==> src/rtl/ttrigger_pkg.sv <==
// Shared constants for the ttrigger T flip-flop bank.
package ttrigger_pkg;

    localparam logic MODE_TOGGLE  = 1'b0;
    localparam logic MODE_COUNTER = 1'b1;

endpackage

==> src/rtl/ttrigger_cell.sv <==
// One T flip-flop bit: async reset value, then clr > set > load > toggle on each rising T.
module ttrigger_cell #(
    parameter logic RESET_VAL = 1'b0
) (
    input  logic T,
    input  logic rst_n,
    input  logic clr,
    input  logic set,
    input  logic ld,
    input  logic d,
    input  logic tgl,
    output logic Q,
    output logic nQ
);

    logic q_reg;

    always_ff @(posedge T or negedge rst_n) begin
        if (!rst_n) begin
            q_reg <= RESET_VAL;
        end else if (clr) begin
            q_reg <= 1'b0;
        end else if (set) begin
            q_reg <= 1'b1;
        end else if (ld) begin
            q_reg <= d;
        end else if (tgl) begin
            q_reg <= ~q_reg;
        end
    end

    assign Q  = q_reg;
    assign nQ = ~q_reg;

endmodule

==> src/rtl/ttrigger.sv <==
// Bank of WIDTH T flip-flops: independent toggles, or a synchronous up-counter with rollover pulse.
module ttrigger
    import ttrigger_pkg::*;
#(
    parameter int               WIDTH     = 1,
    parameter logic [WIDTH-1:0] RESET_VAL = '0
) (
    input  logic             T,
    input  logic             rst_n,
    input  logic             en,
    input  logic             mode,
    input  logic [WIDTH-1:0] tog,
    input  logic             sclr,
    input  logic             sset,
    input  logic             load,
    input  logic [WIDTH-1:0] d,
    output logic [WIDTH-1:0] Q,
    output logic [WIDTH-1:0] nQ,
    output logic             wrap
);

    logic [WIDTH-1:0] carry;
    logic [WIDTH-1:0] tgl_bit;
    logic             wrap_reg;
    logic             wrap_next;

    genvar gi;
    generate
        for (gi = 0; gi < WIDTH; gi++) begin : g_bit
            // In counter mode a bit may only flip once every lower bit is 1.
            if (gi == 0) begin : g_lsb
                assign carry[gi] = 1'b1;
            end else begin : g_upper
                assign carry[gi] = &Q[gi-1:0];
            end

            assign tgl_bit[gi] = en & tog[gi] & ((mode == MODE_TOGGLE) | carry[gi]);

            ttrigger_cell #(
                .RESET_VAL (RESET_VAL[gi])
            ) u_cell (
                .T     (T),
                .rst_n (rst_n),
                .clr   (sclr),
                .set   (sset),
                .ld    (load),
                .d     (d[gi]),
                .tgl   (tgl_bit[gi]),
                .Q     (Q[gi]),
                .nQ    (nQ[gi])
            );
        end
    endgenerate

    // Rollover: all ones moving to all zeros through counting alone.
    assign wrap_next = en & (mode == MODE_COUNTER) & ~(sclr | sset | load)
                     & (&Q) & ~(|(Q ^ tgl_bit));

    always_ff @(posedge T or negedge rst_n) begin
        if (!rst_n) begin
            wrap_reg <= 1'b0;
        end else begin
            wrap_reg <= wrap_next;
        end
    end

    assign wrap = wrap_reg;

endmodule

==> config.mk <==
export PLATFORM = asap7
export DESIGN_NAME = ttrigger
export DESIGN_NICKNAME = d
export VERILOG_FILES = /design/src/rtl/ttrigger_pkg.sv /design/src/rtl/ttrigger_cell.sv /design/src/rtl/ttrigger.sv
export SDC_FILE = /design/constraint.sdc
export NUM_CORES = 1
export LEC_CHECK = 0
export BUFFER_PORTS_ARGS = -buffer_cell BUFx2_ASAP7_75t_R
export CAP_MARGIN = 5
export CORE_AREA = 1 1 5.1 5.3
export CORNER = TC
export DETAILED_ROUTE_END_ITERATION = 6
export DIE_AREA = 0 0 6.1 6.3
export GPL_ROUTABILITY_DRIVEN = 0
export GPL_TIMING_DRIVEN = 0
export HOLD_SLACK_MARGIN = 5.0
export PLACE_DENSITY = 0.3
export SLEW_MARGIN = 20
export SYNTH_ARGS = -nofsm -noshare
export SYNTH_HDL_FRONTEND = slang
export SYNTH_SLANG_ARGS = --single-unit
==> constraint.sdc <==
# times in ps, capacitances in fF
create_clock -name T -period 255 [get_ports T]
set_input_delay 25.5 -clock T [delete_from_list [all_inputs] [get_ports T]]
set_output_delay 25.5 -clock T [all_outputs]
set_load 1 [all_outputs]
# --- Word level (Yosys, flattened, before mapping) ---
# Index checks and enable logic that the tools add are counted.
word_totals:
  n_memories: 0
  out_inout_bits: 3
  mem_bits_ro: 0
  register_bits: 2
  latchBits: 0
  ram_bits: 0
op_classes:
  n_div: 0
  bitwise_logic: 11
  n_addsub: 0
  eq_ne: 0
  order_cmp: 0
  mul: 0
  shift: 0
  n_reduce_logical: 1
  n_mux: 4
op_table:
  columns: ["op", "count"]
  rows:
  - ["1-bit bitwise AND", 5]
  - ["1-bit 2-to-1 mux", 4]
  - ["4-bit nonzero test", 1]
  - ["1-bit inverter", 3]
  - ["1-bit OR", 2]
  - ["1-bit XOR", 1]

# --- Logic depth before layout (Yosys ltp) ---
# Gate-level depths: netlist of run 1.
logic_depth:
  word_depth: 6
  depth_mapped: 3
  mapped_depth_nobuf: 3

# --- Modules after synthesis ---
# From an unflattened synthesis of run 1, not the netlist that was laid out.
unflattened:
  cells_unflattened: 16
  area_unflattened_um2: 1.910
by_module_without_submodules:
  columns: ["mod", "instances", "cells_per_inst", "area_each_um2"]
  rows:
  - ["ttrigger_cell", 1, 7, 1.006]
  - ["ttrigger", 1, 9, 0.904]

# --- Worst setup path after synthesis of run 1 ---
# No wires, ideal clock.
synth_path:
  path_type: "register to register"
  from: "register g_bit[0].u_cell.q_reg"
  to: "register g_bit[0].u_cell.q_reg"
  setup_slack_ps: 96.4
  arrival_time_ps: 138.9
  path_buffers: 0
  synth_period_minus_slack_ps: 158.6
  stages_incl_launch_ff: 4
  cell_sequence: "DFFASRHQNx1 AND3x1 OR4x1 AND3x2"
synth_between:
  elab_chain_cells: 5
synth_rtl:
  columns: ["element", "line", "rtl"]
  rows:
  - ["from (decl)", "ttrigger_cell.sv:16", "logic q_reg;"]
  - ["from (signal assigned)", "ttrigger_cell.sv:28", "q_reg <= ~q_reg;"]
  - ["1-bit inverter", "ttrigger_cell.sv:28", null]
  - ["1-bit 2-to-1 mux", "ttrigger_cell.sv:27", "end else if (tgl) begin"]
  - ["1-bit 2-to-1 mux", "ttrigger_cell.sv:25", "end else if (ld) begin"]
  - ["1-bit 2-to-1 mux", "ttrigger_cell.sv:23", "end else if (set) begin"]
  - ["1-bit 2-to-1 mux", "ttrigger_cell.sv:21", "end else if (clr) begin"]
# No other way between the ends. The select of a mux whose other input is x is not followed.
# A chain may end at the register's enable or synchronous reset.

# --- Final worst setup path of run 1 ---
layout_path:
  from: "register g_bit[0].u_cell.q_reg"
  to: "output Q"
layout_rtl:
  columns: ["element", "line", "rtl"]
  rows:
  - ["to (decl)", "ttrigger.sv:17", "output logic [WIDTH-1:0] Q,"]
# No word-level cell between the ends.

==> results.tsv, run 1 <==
metric	value	unit
outcome	finished, final reports clean	
routed_wl	45	um
postCtsHoldBufs	2	
worstSetupPathType	reg -> out	
critPathRequiredTime	230	ps
synthCells	15	
synth-async-reset-ratio	1.00	
cts_max_path_buffers	2	
grt_pass1_vias	225	
grt_pass1_wl	77	um
hold_viol_final	0	
end_kind	primary output	
arrival	146	ps
rows	15	
synth_top_area_frac	0.430	
cp-start-kind	register	
setup_viol	0	
drive_above_1_share	0.625	
tightest_slew	44.9	ps
maxSlewViolCount	0	
ys_warn_count	1	
synth_area	1.76	um2
peakVddDrop	0.00110	V
grt_max_degree	5	
vias	199	
reg2reg_to	g_bit[0].u_cell.Q	
clock-sinks	2	
worstPathMaxFanout	4	
dieWidth	6.10	um
worstHoldPathCells	2	
fin_tns_setup	0	ps
htreeDepth	1	
wl_per_cell	0.726	um
hold_path.class	in -> reg	
holdWs	12.6	ps
grt_overflow_total	0	
cts-root-buf	BUFx2	
crit_start	g_bit[0].u_cell.Q	
grt_usage	0.0175	
first_pass_iters	1	
synth_seq_cells	2	
power.internal	22.2	uW
dp_hpwl	41.8	um
synth-seq-area-share	0.430	
tritoncts	done	
drv_cap	0	
area_growth	118	%
clk_pin_slew	7	ps
combPwrFrac	0.223	
swShare	0.265	
power_frac_seq	0.235	
cts_resized	0	
diodes	0	
die_height	6.30	um
netlist-cell-type-count	11	
ys_top_cells_by_count	INVx1 (3), DFFASRHQNx1 (2), INVx2 (2)	
cts_made_buffers	3	
yosysMostFrequentCell	INVx1	
die_area	38.4	um2
drc	0	
worstReg2RegStart	g_bit[0].u_cell.Q	
p_per_area	7840	mW/mm2
ios	12	
placedInstanceArea	3.48	um2
reg2regPathDepth	3	
final_cell_area	3.85	um2
p_clk_frac	0.542	
synth_top_area_cell	DFFASRHQNx1	
clock_latency	32	ps
core	16.4	um2
postCtsSetupRepairBufs	0	
max_freq	5820	MHz
drtAntennaViolNets	0	
rsz0062_at_grt	false	
drt_iter0_markers	0	
p_leak	2.24	nW
fin_crit_sh	0.674	
cp-endpoint	Q	
avgSynthCellArea	0.118	um2
port_buffers	11	
slew_headroom	0.860	
viasPerCell	3.21	
initial_core_util	0.108	
p_sw	8.00	uW
min_period	172	ps
r2r_slack	93	ps
synth_area_leaders	DFFASRHQNx1 (43%), INVx1 (7.4%), AND4x2 (6.6%), AOI21x1 (6.6%), INVx2 (6.6%)	
nNetsFinal	43	
synthFlopType	DFFASRHQNx1	
clock-skew-final	0.945	ps
-- cells in the final DEF (no fill, tap or decap) --
cell type and instances:
AND3x1 1, AND3x2 1, AND4x1 1, AND4x2 1, AOI21x1 1, BUFx2 16
DFFASRHQNx1 2, INVx1 3, INVx2 2, OR3x1 1, OR4x1 1, TIEHIx1 2
-- metal layers --
metal | vias to the layer above | GRT usage | routed length [um]
M5 | 0 | 0.0229 | 4
M6 | 0 | 0 | 0
M3 | 17 | 0.0212 | 13
M1 | 81 | - | -
M4 | 4 | 0.0183 | 11
M7 | - | 0 | 0
M2 | 97 | 0.0286 | 16
-- critical path, cell delays in order (launching register included) --
cell,delay [ps]
DFFASRHQNx1,70
INVx1,21
BUFx2,22
-- cell families (layout without fill, tap and decap cells) --
| logic type | after synthesis | count (layout) | synth area share |
|---|---|---|---|
| and+or+nand+nor | 6 | 6 | 0.339 |
| buffers and inverters | 5 | 21 | 0.140 |
| DFF | 2 | 2 | 0.430 |
| other | 1 | 2 | 0.0248 |
| AOI/OAI and AO/OA | 1 | 1 | 0.0661 |
-- metrics by stage --
step / utilization / total power [mW] / setup slack (ps) / cells
floorplan: - / 0.00954 / 96.4 / 16
global placement: 0.212 / 0.0134 / 94.0 / 57
detailed placement: 0.212 / 0.0135 / 93.2 / 57
CTS: 0.235 / 0.0305 / 82.1 / 62
global route: 0.235 / 0.0316 / 76.1 / 62
finish: 0.235 / 0.0302 / 83.1 / 62
-- area by class of cell --
cell class                      instances  area [um2]
Sequential cell                         2       0.758
Timing Repair Buffer                   13       0.948
Multi-Input combinational cell          7       0.714
Clock buffer                            3       0.219
Tap cell                               30       0.875
Fill cell                              92        12.6
Inverter                                5       0.248
Tie cell                                2      0.0875
-- power by group through the flow --
| stage | Combinational [mW] | Clock (mW) | Sequential (mW) |
|---|---|---|---|
| global placement | 0.00628 | 0 | 0.00715 |
| global route | 0.00715 | 0.0173 | 0.00715 |
| CTS | 0.00683 | 0.0166 | 0.00709 |
| finish | 0.00673 | 0.0163 | 0.00709 |
| detailed placement | 0.00630 | 0 | 0.00717 |
| floorplan | 0.00239 | 0 | 0.00715 |
-- worst min-delay path by stage --
stage	from	to	slack, ps
2_1_floorplan	rst_n	g_bit[0].u_cell.Q	4
3_3_place_gp	rst_n	g_bit[0].u_cell.Q	18
3_5_place_dp	rst_n	g_bit[0].u_cell.Q	18
4_1_cts	mode	wrap	12
5_1_grt	mode	wrap	12
6_report	mode	wrap	13
Power figures use the tool's default switching activity.
==> run 2, diff against run 1 <==
==> constraint.sdc (replaced) <==
# times in ps, capacitances in fF
create_clock -name T -period 160 [get_ports T]
set_input_delay 16 -clock T [delete_from_list [all_inputs] [get_ports T]]
set_output_delay 16 -clock T [all_outputs]
set_load 1 [all_outputs]
==> results.tsv, run 2 (same netlist as run 1, synthesis figures left out) <==
metric	value	unit
grt_usage	0.0181	
initial_core_util	0.108	
hold_end	g_bit[0].u_cell.Q	
slew_headroom	0.863	
port_buffers	11	
max_freq	6210	MHz
cp-start-kind	register	
critPathRequiredTime	144	ps
die_height	6.30	um
fin_crit_sh	1.01	
reg2regPathDepth	3	
drv_cap	0	
final_common_cell	BUFx2	
grt_pass1_vias	237	
end_kind	primary output	
dieWidth	6.10	um
clock-sinks	2	
fin_tns_setup	-1.10	ps
outcome	complete, but fails checks	
first_pass_iters	1	
diodes	0	
r2r_slack	1	ps
hold_viol_final	0	
holdWs	7.09	ps
cts_max_path_buffers	2	
final_cell_count_no_fill	64	
core	16.4	um2
reg2reg_to	g_bit[0].u_cell.Q	
maxSlewViolCount	0	
drc	0	
rsz0062_at_grt	true	
grt_max_degree	5	
clock_latency	32	ps
rows	15	
hp-start	sclr	
drtAntennaViolNets	0	
p_per_area	12300	mW/mm2
wl_per_cell	0.719	um
tritoncts	done	
min_period	161	ps
viasPerCell	3.36	
arrival	145	ps
die_area	38.4	um2
grt_overflow_total	0	
tightest_slew	44.0	ps
worstReg2RegStart	g_bit[0].u_cell.Q	
final_cell_mix	BUFx2 (17), INVx1 (3), INVx2 (2), DFFASRHQNx1 (2), TIEHIx1 (2)	
nNetsFinal	45	
postCtsSetupRepairBufs	0	
area_growth	127	%
grt_pass1_wl	80	um
drive_above_1_share	0.647	
p_leak	2.41	nW
hold_path.class	in -> reg	
htreeDepth	1	
vias	215	
dp_hpwl	41.8	um
cts-root-buf	BUFx2	
dp_cells	57	
routed_wl	46	um
ios	12	
peakVddDrop	0.00177	V
violations	negative setup slack	
worstSetupPathType	reg -> out	
worstPathMaxFanout	4	
drt_iter0_markers	0	
clock-skew-final	0.919	ps
clk_pin_slew	7	ps
postLayoutSetupSlackWorst	-1.10	ps
cts_made_buffers	3	
setup_viol	1	
worstHoldPathCells	3	
==> run 2: changes by cell type in the layout (fill, tap and decap cells not counted), sizes merged <==
cell,change
BUF,+2
==> run 2: what timing repair did <==
item | in CTS | in global routing
gates resized for setup | 1 | 0
hold buffers | 4 | 0
setup endpoints to repair | 2 | 2
endpoints found under the hold margin | 3 | 0
gates cloned | 0 | 0
pin swaps | 1 | 0
==> run 2: routing by layer <==
| layer | share of wire | track usage | up-vias | wire, um |
|---|---|---|---|---|
| M5 | 0.065 | 0.0218 | 0 | 3 |
| M1 | - | - | 85 | - |
| M6 | 0 | 0 | 0 | 0 |
| M2 | 0.37 | 0.0297 | 105 | 17 |
| M7 | 0 | 0 | - | 0 |
| M3 | 0.30 | 0.0236 | 21 | 14 |
| M4 | 0.24 | 0.0183 | 4 | 11 |
==> run 2: final cells by class <==
class	count	area, um2
tie	2	0.0875
multi-input combinational	7	0.714
tap	30	0.875
inverter	5	0.248
clock buffer	3	0.219
sequential	2	0.758
fill	87	12.4
timing repair buffer	15	1.11
==> run 2: through the flow <==
stage / setup slack [ps] / cell area [um2] / total power [mW] / utilization
floorplan: 1.39 / 1.81 / 0.0152 / -
finish: -1.10 / 4.01 / 0.0491 / 0.244
global placement: -0.983 / 3.48 / 0.0214 / 0.212
detailed placement: -1.76 / 3.48 / 0.0215 / 0.212
CTS: -2.04 / 4.01 / 0.0496 / 0.244
global route: -8.14 / 4.01 / 0.0515 / 0.244
==> run 2: worst max-delay path by stage <==
stage,start,end,cells after the start
final,g_bit[0].u_cell.Q,Q,2
after global routing,g_bit[0].u_cell.Q,Q,2
after CTS,g_bit[0].u_cell.Q,Q,2
after detailed placement,g_bit[0].u_cell.Q,g_bit[0].u_cell.Q,3
after global placement,g_bit[0].u_cell.Q,g_bit[0].u_cell.Q,3
after floorplan,g_bit[0].u_cell.Q,g_bit[0].u_cell.Q,3
==> run 2: critical path, cell delays in order (launching register included) <==
cell and delay, ps:
DFFASRHQNx1 70, INVx1 21, BUFx3 21
==> run 2: power breakdown <==
group	switching [mW]	internal (mW)	total, mW
sequential	0.000795	0.0105	0.0113
combinational	0.00477	0.00702	0.0118
clock	0.00740	0.0187	0.0261
==> run 3, diff against run 2 <==
--- a/config.mk
+++ b/config.mk
@@ -7,6 +7,8 @@
 export LEC_CHECK = 0
 export BUFFER_PORTS_ARGS = -buffer_cell BUFx2_ASAP7_75t_R
 export CAP_MARGIN = 5
+export CELL_PAD_IN_SITES_DETAIL_PLACEMENT = 1
+export CELL_PAD_IN_SITES_GLOBAL_PLACEMENT = 1
 export CORE_AREA = 1 1 5.1 5.3
 export CORNER = TC
 export DETAILED_ROUTE_END_ITERATION = 6
@@ -14,7 +16,7 @@
 export GPL_ROUTABILITY_DRIVEN = 0
 export GPL_TIMING_DRIVEN = 0
 export HOLD_SLACK_MARGIN = 5.0
-export PLACE_DENSITY = 0.3
+export PLACE_DENSITY = 0.39
 export SLEW_MARGIN = 20
 export SYNTH_ARGS = -nofsm -noshare
 export SYNTH_HDL_FRONTEND = slang
==> results.tsv, run 3 (same netlist as run 1, synthesis figures left out) <==
metric	value	unit
worstPathMaxFanout	4	
cp-start-kind	register	
final_common_cell	BUFx2	
die_area	38.4	um2
setup_viol	1	
core	16.4	um2
first_pass_iters	1	
max_freq	6220	MHz
regArea	0.758	um2
tritoncts	done	
final_util	0.244	
nFillCells	109	
critPathRequiredTime	144	ps
grt_overflow_total	0	
violations	negative setup slack	
p_per_area	12300	mW/mm2
min_period	161	ps
postLayoutSetupSlackWorst	-0.842	ps
end_kind	primary output	
drtAntennaViolNets	0	
multi_input_area	0.714	um2
final_cell_area	4.01	um2
hold_path.class	in -> reg	
p_leak	2.41	nW
grt_usage	0.0210	
arrival	145	ps
wl_per_cell	0.828	um
post-place-ws	-4.90	ps
clk_pin_slew	7	ps
viasPerCell	3.06	
vias	196	
final_cell_mix	BUFx2 (17), INVx1 (3), INVx2 (2), DFFASRHQNx1 (2), TIEHIx1 (2)	
htreeDepth	1	
drive_above_1_share	0.647	
clock_latency	32	ps
cts_made_buffers	3	
dp_hpwl	47.3	um
slew_headroom	0.857	
cts_max_path_buffers	2	
postCtsSetupRepairBufs	0	
grt_pass1_wl	95	um
fin_crit_sh	1.01	
tightest_slew	45.8	ps
placedInstanceArea	3.48	um2
cts-root-buf	BUFx2	
die_height	6.30	um
worstSetupPathType	reg -> out	
initial_core_util	0.108	
fin_tns_setup	-0.842	ps
routed_wl	53	um
drc	0	
drv_cap	0	
area_growth	127	%
outcome	complete, but fails checks	
hold_viol_final	0	
drt_iter0_markers	0	
maxSlewViolCount	0	
grt_max_degree	5	
rsz0062_at_grt	true	
finalPower	49.1	uW
diodes	0	
dieWidth	6.10	um
clock-skew-final	0.548	ps
rows	15	
peakVddDrop	0.00248	V
ios	12	
port_buffers	11	
grt_pass1_vias	235	
nNetsFinal	45	
clock-sinks	2	
run 3: cell counts in the layout (fill, tap and decap cells not counted):
No cell type changed its count.
run 3: cell type report:
type	count	share of cell area
Sequential cell	2	0.189
Tie cell	2	0.0218
Timing Repair Buffer	15	0.276
Clock buffer	3	0.0545
Multi-Input combinational cell	7	0.178
Inverter	5	0.0618
Tap cell	30	0.218
run 3: power breakdown:
group / switching [mW] / internal (mW) / total [mW]
combinational: 0.00482 / 0.00704 / 0.0119
sequential: 0.000840 / 0.0105 / 0.0113
clock: 0.00729 / 0.0187 / 0.0259
run 3: worst paths after layout:
| kind | from | end | slack (ps) | depth (start not counted) |
|---|---|---|---|---|
| setup / recovery | g_bit[0].u_cell.Q | Q | -0.8 | 2 |
| hold / removal | sclr | g_bit[0].u_cell.Q | 8 | 3 |
| setup reg to reg | g_bit[0].u_cell.Q | g_bit[0].u_cell.Q | 1 | 3 |
| hold reg to reg | g_bit[0].u_cell.Q | wrap | 84 | 2 |
| max in group asynchronous | rst_n | g_bit[0].u_cell.Q | 125 | 4 |
| min in group asynchronous | rst_n | wrap | 21 | 4 |
run 3: worst max-delay path, cell delays in order (launching register included):
cell and delay [ps]:
DFFASRHQNx1 70, INVx1 21, BUFx3 21
run 3: timing repair:
| action | CTS | global route |
|---|---|---|
| hold buffers | 4 | 0 |
| endpoints found under the hold margin | 3 | 0 |
| pin swaps | 3 | 0 |
| setup endpoints to repair | 2 | 2 |
| resized for setup | 1 | 0 |
run 3: metrics by stage:
stage | cells | hold slack (ps)
finish | 64 | 8.36
global route | 64 | 8.87
CTS | 64 | 8.32
detailed placement | 57 | 8.65
global placement | 57 | 8.43
floorplan | 16 | -5.16
run 3: metal layers:
| layer | global-route usage | vias up | routed length, um |
|---|---|---|---|
| M7 | 0 | - | 0 |
| M6 | 0 | 0 | 0 |
| M5 | 0.0163 | 0 | 2 |
| M4 | 0.0183 | 3 | 8 |
| M3 | 0.0301 | 16 | 18 |
| M2 | 0.0419 | 92 | 24 |
| M1 | - | 85 | - |
